$ cat config.mk
export PLATFORM = asap7
export DESIGN_NAME = config_chain
export DESIGN_NICKNAME = d
export VERILOG_FILES = /design/src/rtl/cfg_pkg.sv /design/src/rtl/cfg_word_counter.sv /design/src/rtl/config_chain.sv
export SDC_FILE = /design/constraint.sdc
export NUM_CORES = 2
export LEC_CHECK = 0
export CAP_MARGIN = 20
export CORE_MARGIN = 1
export CORE_UTILIZATION = 55
export CORNER = TC
export CTS_BUF_LIST = BUFx2_ASAP7_75t_R BUFx4_ASAP7_75t_R BUFx8_ASAP7_75t_R
export DETAILED_ROUTE_END_ITERATION = 7
export DONT_BUFFER_PORTS = 1
export PLACE_DENSITY_LB_ADDON = 0.25
export REMOVE_ABC_BUFFERS = 1
export SLEW_MARGIN = 25
export SYNTH_ARGS = -nofsm -noshare
export SYNTH_HDL_FRONTEND = slang
export SYNTH_HIERARCHICAL = 1
export SYNTH_MINIMUM_KEEP_SIZE = 0
export SYNTH_SLANG_ARGS = --single-unit
$ cat constraint.sdc
# times in ps, capacitances in fF
create_clock -name prog_clk -period 990 [get_ports prog_clk]
set_input_delay 99 -clock prog_clk [delete_from_list [all_inputs] [get_ports prog_clk]]
set_output_delay 99 -clock prog_clk [all_outputs]
set_load 2 [all_outputs]
$ cat src/rtl/cfg_pkg.sv
// rtl/cfg_pkg.sv - shared state encoding and constant helpers for the config chain
package cfg_pkg;

  typedef enum logic {
    IDLE  = 1'b0,
    SHIFT = 1'b1
  } state_t;

  function automatic int clog2(input int value);
    int r;
    r = 0;
    while ((1 << r) < value) r++;
    return r;
  endfunction

endpackage

$ cat src/rtl/cfg_word_counter.sv
// rtl/cfg_word_counter.sv - saturating session word counter
module cfg_word_counter
  import cfg_pkg::*;
#(
  parameter int MAX = 5,
  localparam int W = clog2(MAX + 1)
) (
  input  logic         prog_clk,
  input  logic         prog_rst,
  input  logic         clear,
  input  logic         inc,
  output logic [W-1:0] count
);

  // Clearing and counting in the same cycle yields 1, so the first word of a session is counted.
  logic [W-1:0] base;
  assign base = clear ? '0 : count;

  always_ff @(posedge prog_clk) begin
    if (prog_rst) begin
      count <= '0;
    end else if (inc && base != W'(MAX)) begin
      count <= base + W'(1);
    end else begin
      count <= base;
    end
  end

endmodule

$ cat src/rtl/config_chain.sv
// rtl/config_chain.sv - shift-loaded configuration chain with counted commit and readback
module config_chain
  import cfg_pkg::*;
#(
  parameter int SIZE  = 1000,
  parameter int WIDTH = 1
) (
  input  logic             prog_clk,
  input  logic             prog_rst,
  input  logic             prog_en,
  input  logic [WIDTH-1:0] prog_in,
  input  logic             readback,
  output logic [WIDTH-1:0] prog_out,
  output logic [SIZE-1:0]  control,
  output logic             commit_done,
  output logic             cfg_err
);

  localparam int WORDS = SIZE / WIDTH;
  localparam int CW    = clog2(WORDS + 2);

  state_t            state_q, state_d;
  logic              mode_q;
  logic [SIZE-1:0]   prog_control;
  logic [CW-1:0]     count;
  logic              rb_mode;
  logic [WIDTH-1:0]  d;
  logic              session_end;
  logic              load_ok;
  logic              load_bad;

  assign prog_out = prog_control[SIZE-1 -: WIDTH];

  // The first shift of a session already obeys the incoming mode, before it is latched.
  assign rb_mode     = (state_q == IDLE) ? readback : mode_q;
  assign d           = rb_mode ? prog_out : prog_in;
  assign session_end = (state_q == SHIFT) && !prog_en;
  assign load_ok     = session_end && !mode_q && (count == CW'(WORDS));
  assign load_bad    = session_end && !mode_q && (count != CW'(WORDS));

  cfg_word_counter #(
    .MAX (WORDS + 1)
  ) u_counter (
    .prog_clk (prog_clk),
    .prog_rst (prog_rst),
    .clear    (state_q == IDLE),
    .inc      (prog_en),
    .count    (count)
  );

  always_comb begin
    state_d = state_q;
    case (state_q)
      IDLE:    if (prog_en) state_d = SHIFT;
      SHIFT:   if (!prog_en) state_d = IDLE;
      default: state_d = IDLE;
    endcase
  end

  always_ff @(posedge prog_clk) begin
    if (prog_rst) begin
      state_q      <= IDLE;
      mode_q       <= 1'b0;
      prog_control <= '0;
      control      <= '0;
      commit_done  <= 1'b0;
      cfg_err      <= 1'b0;
    end else begin
      state_q     <= state_d;
      commit_done <= load_ok;
      if (prog_en) begin
        prog_control <= {prog_control[SIZE-WIDTH-1:0], d};
      end
      if (state_q == IDLE && prog_en) begin
        mode_q  <= readback;
        cfg_err <= 1'b0;
      end
      if (load_ok) begin
        control <= prog_control;
      end
      if (load_bad) begin
        cfg_err <= 1'b1;
      end
    end
  end

endmodule

==> metrics <==
DIE AREA 0.002286 sq mm; TritonCTS clock tree done; Max VDD drop 0.001458 V; synth warn 33; Worst slew margin 4.627%; number of global-route vias before repair about 63000; Least-Margin Pin Slew 305.2 ps; power density of the placed cells 4017 mW/mm^2; Most common cell on crit path BUFx24; worst hold margin about 21 ps; largest net degree at the start of global routing 275; vias 73710; top cell type by total area after synthesis DFFHQNx1; ys async rst share 0%; slowest CP cell BUFx24; Gate power share 6.4%; final setup TNS 0 ps; CTS Sinks 2014; footprint of the multi-input gates slightly above 400 sq um; prevailing post-synth register cell DFFHQNx1; CP Data Arrival Time 907 ps; part of the power in the clock network 40.1%; M2 WL 8514 um; Mapped Avg Cell Area 0.1301 sq um; GR Util All Layers about an eighth; CTS buffer count 225; CP Launch Type input pin; net switching fraction of the power 22.40%; crit end category flip-flop; width of the die 47.81 um; Max Clock Freq approximately 1200 MHz; # DRC 0; Reg clk slew, reported paths 15 ps; sequential cell area 587.3 sq um; critical path's largest stage delay 78 ps; Final Slew Violations 0; First-pass DRT Iterations 4; setup ws final 182.7 ps; sequential share of power 53.5%; placement-stage worst setup slack between 300 and 400 ps; Top Metal Used M7; M3 Wirelength 10810 um; Period minus WS final 807.3 ps; post-CTS sizing 0; # nets final 8433; antenna-violating nets left 0; post-synthesis sequential area ratio 50.87%; HPWL after detailed placement 15180 um; Final Cycle Share 81.55%; # rows 169; M4 wire length 3917 um; first-pass GRT wire length between 30000 and 40000 um; area growth from synthesis to layout 2.895%; Antenna Cells 0; CTS Buffer Depth 3; Vias/cell 8.158; #FFs+latches synth 2014; share of the synthesized area in the top cell type between 50% and 60%; DRT Wirelength 24200 um; NetSw 1.069 mW; clock latency on the worst-skew pair 121 ps; synthesized cell area 0.001154 sq mm; Mapped Cells 8874; required time worst endpoint approximately 1100 ps; FILL cells 10217; crit path kind in2reg; RSZ-0062 raised after global routing no; max_cap viols 0; CTS root buf BUFx8; Setup Skew 13.14 ps; DIE HEIGHT 47.81 um; CP cell instances BUFx24, BUFx24, BUFx24, BUFx24, BUFx24, BUFx24, BUFx24, BUFx24, NAND2x1, OA211x2; Post-CTS Setup Repair Bufs 0; I/O Pins 1008; synth unique cells 28; Pleak 1079 nW; Port Buffers 0; gp weighted congestion around 0.57; core area 0.002087 sq mm; Starting Density 55.31%; Synth area leaders DFFHQNx1 (51%), OA211x2 (20%), INVx1 (7.6%); status finished, final reports clean; layout cell share with drive strength beyond 1 a little under 30%; Finish-stage setup viols 0; worst-path maximum fanout 137; WL/cell 2.678 um; Hold Crit Class in2reg; grt ovf 0; final hold vios 0; Internal Power 3.702 mW; H-Tree Depth 4; DRT iter0 DRCs 2880
==> power groups by stage <==
stage | combinational [mW] | sequential, mW | clock (mW)
final | 0.305 | 2.55 | 1.91
after floorplan | 0.329 | 2.63 | 0
after global placement | 0.286 | 2.63 | 0
after detailed placement | 0.289 | 2.63 | 0
after global routing | 0.320 | 2.56 | 2.00
after CTS | 0.292 | 2.56 | 1.92
==> registers in the layout (all words and copies together), names as in the netlist <==
register,count
commit_done,1
u_counter/count,10
prog_control,1000
mode_q,1
cfg_err,1
state_q,1
control,1000
==> cell usage in the layout (no fill, tap or decap), types with 5 or more instances in the layout <==
cell	synthesis	final
INVx2	0	7
BUFx8	0	280
OA211x2	2001	2001
NOR2x1	7	6
NAND2x1	1008	1008
BUFx24	0	37
BUFx6f	72	18
INVx1	2019	2018
BUFx2	690	118
AND3x1	5	5
BUFx16f	0	7
OR4x1	9	8
INVx4	0	5
DFFHQNx1	2014	2014
OR3x1	1005	1004
BUFx3	1	32
==> metrics by stage <==
step	power, mW	cells	area, sq um	utilization [%]
final	4.772	9035	1188	56.92
after global routing	4.881	9035	1188	56.92
after CTS	4.772	9005	1175	56.31
after detailed placement	2.919	8586	1115	53.43
after global placement	2.916	8582	1114	53.36
after floorplan	2.955	8095	1091	-
==> cell families (layout without fill, tap and decap cells) <==
logic type	Yosys count	after routing	synth area share, %
compound gates	2008	2008	20.29
xor+xnor	4	4	0.05936
buf+inv	2798	2536	13.19
flops	2014	2014	50.87
simple gates	2050	2050	15.59
==> worst max-delay path: cells and delay by family <==
| kind | cells | cell delay [ps] |
|---|---|---|
| buffers and inverters | 8 | 435 |
| and+or+nand+nor | 1 | 48 |
| AOI/OAI and AO/OA | 1 | 32 |
==> final cells by class <==
type | instances | area share [%]
multi-input cells | 4062 | 34.94
clock inverters | 21 | 0.2197
repair buffers | 106 | 2.126
well taps | 423 | 1.038
flip-flops and latches | 2014 | 49.44
clock buffers | 390 | 4.799
inverters | 2019 | 7.438
==> synthesized netlist by cell type, types with 2 or more instances <==
cell type,instances
AND2x4,2
NOR3x1,2
OR2x2,2
OA211x2,2001
INVx1,2019
BUFx12f,8
OR5x1,3
XNOR2x1,3
AND2x2,4
BUFx6f,72
BUFx2,690
DFFHQNx1,2014
OR3x1,1005
NOR2x1,7
NAND3x1,2
OR4x1,9
NAND2x1,1008
AND3x1,5
AO21x1,2
BUFx4f,8
==> what timing repair did <==
action,4_1_cts,5_1_grt
endpoints found under the setup margin,0,0
hold buffers,8,0
endpoints found under the hold margin,22,0
==> routing by layer <==
| metal | global-route usage (%) | vias up |
|---|---|---|
| M7 | 0 | - |
| M6 | 0.06224 | 4 |
| M5 | 2.762 | 26 |
| M4 | 7.737 | 934 |
| M3 | 22.09 | 4771 |
| M2 | 27.12 | 39811 |
| M1 | - | 28164 |
==> path summary, 6_finish.rpt <==
| check | end | slack, ps | cells after the start | startpoint |
|---|---|---|---|---|
| hold reg to reg | prog_control[0] | 71 | 2 | prog_control[0] |
| hold / removal | prog_control[0] | 21 | 4 | readback |
| setup reg to reg | control[274] | 369 | 6 | state_q |
| setup / recovery | prog_control[579] | 183 | 10 | prog_en |
No activity file was read; power rests on OpenSTA's default activity.
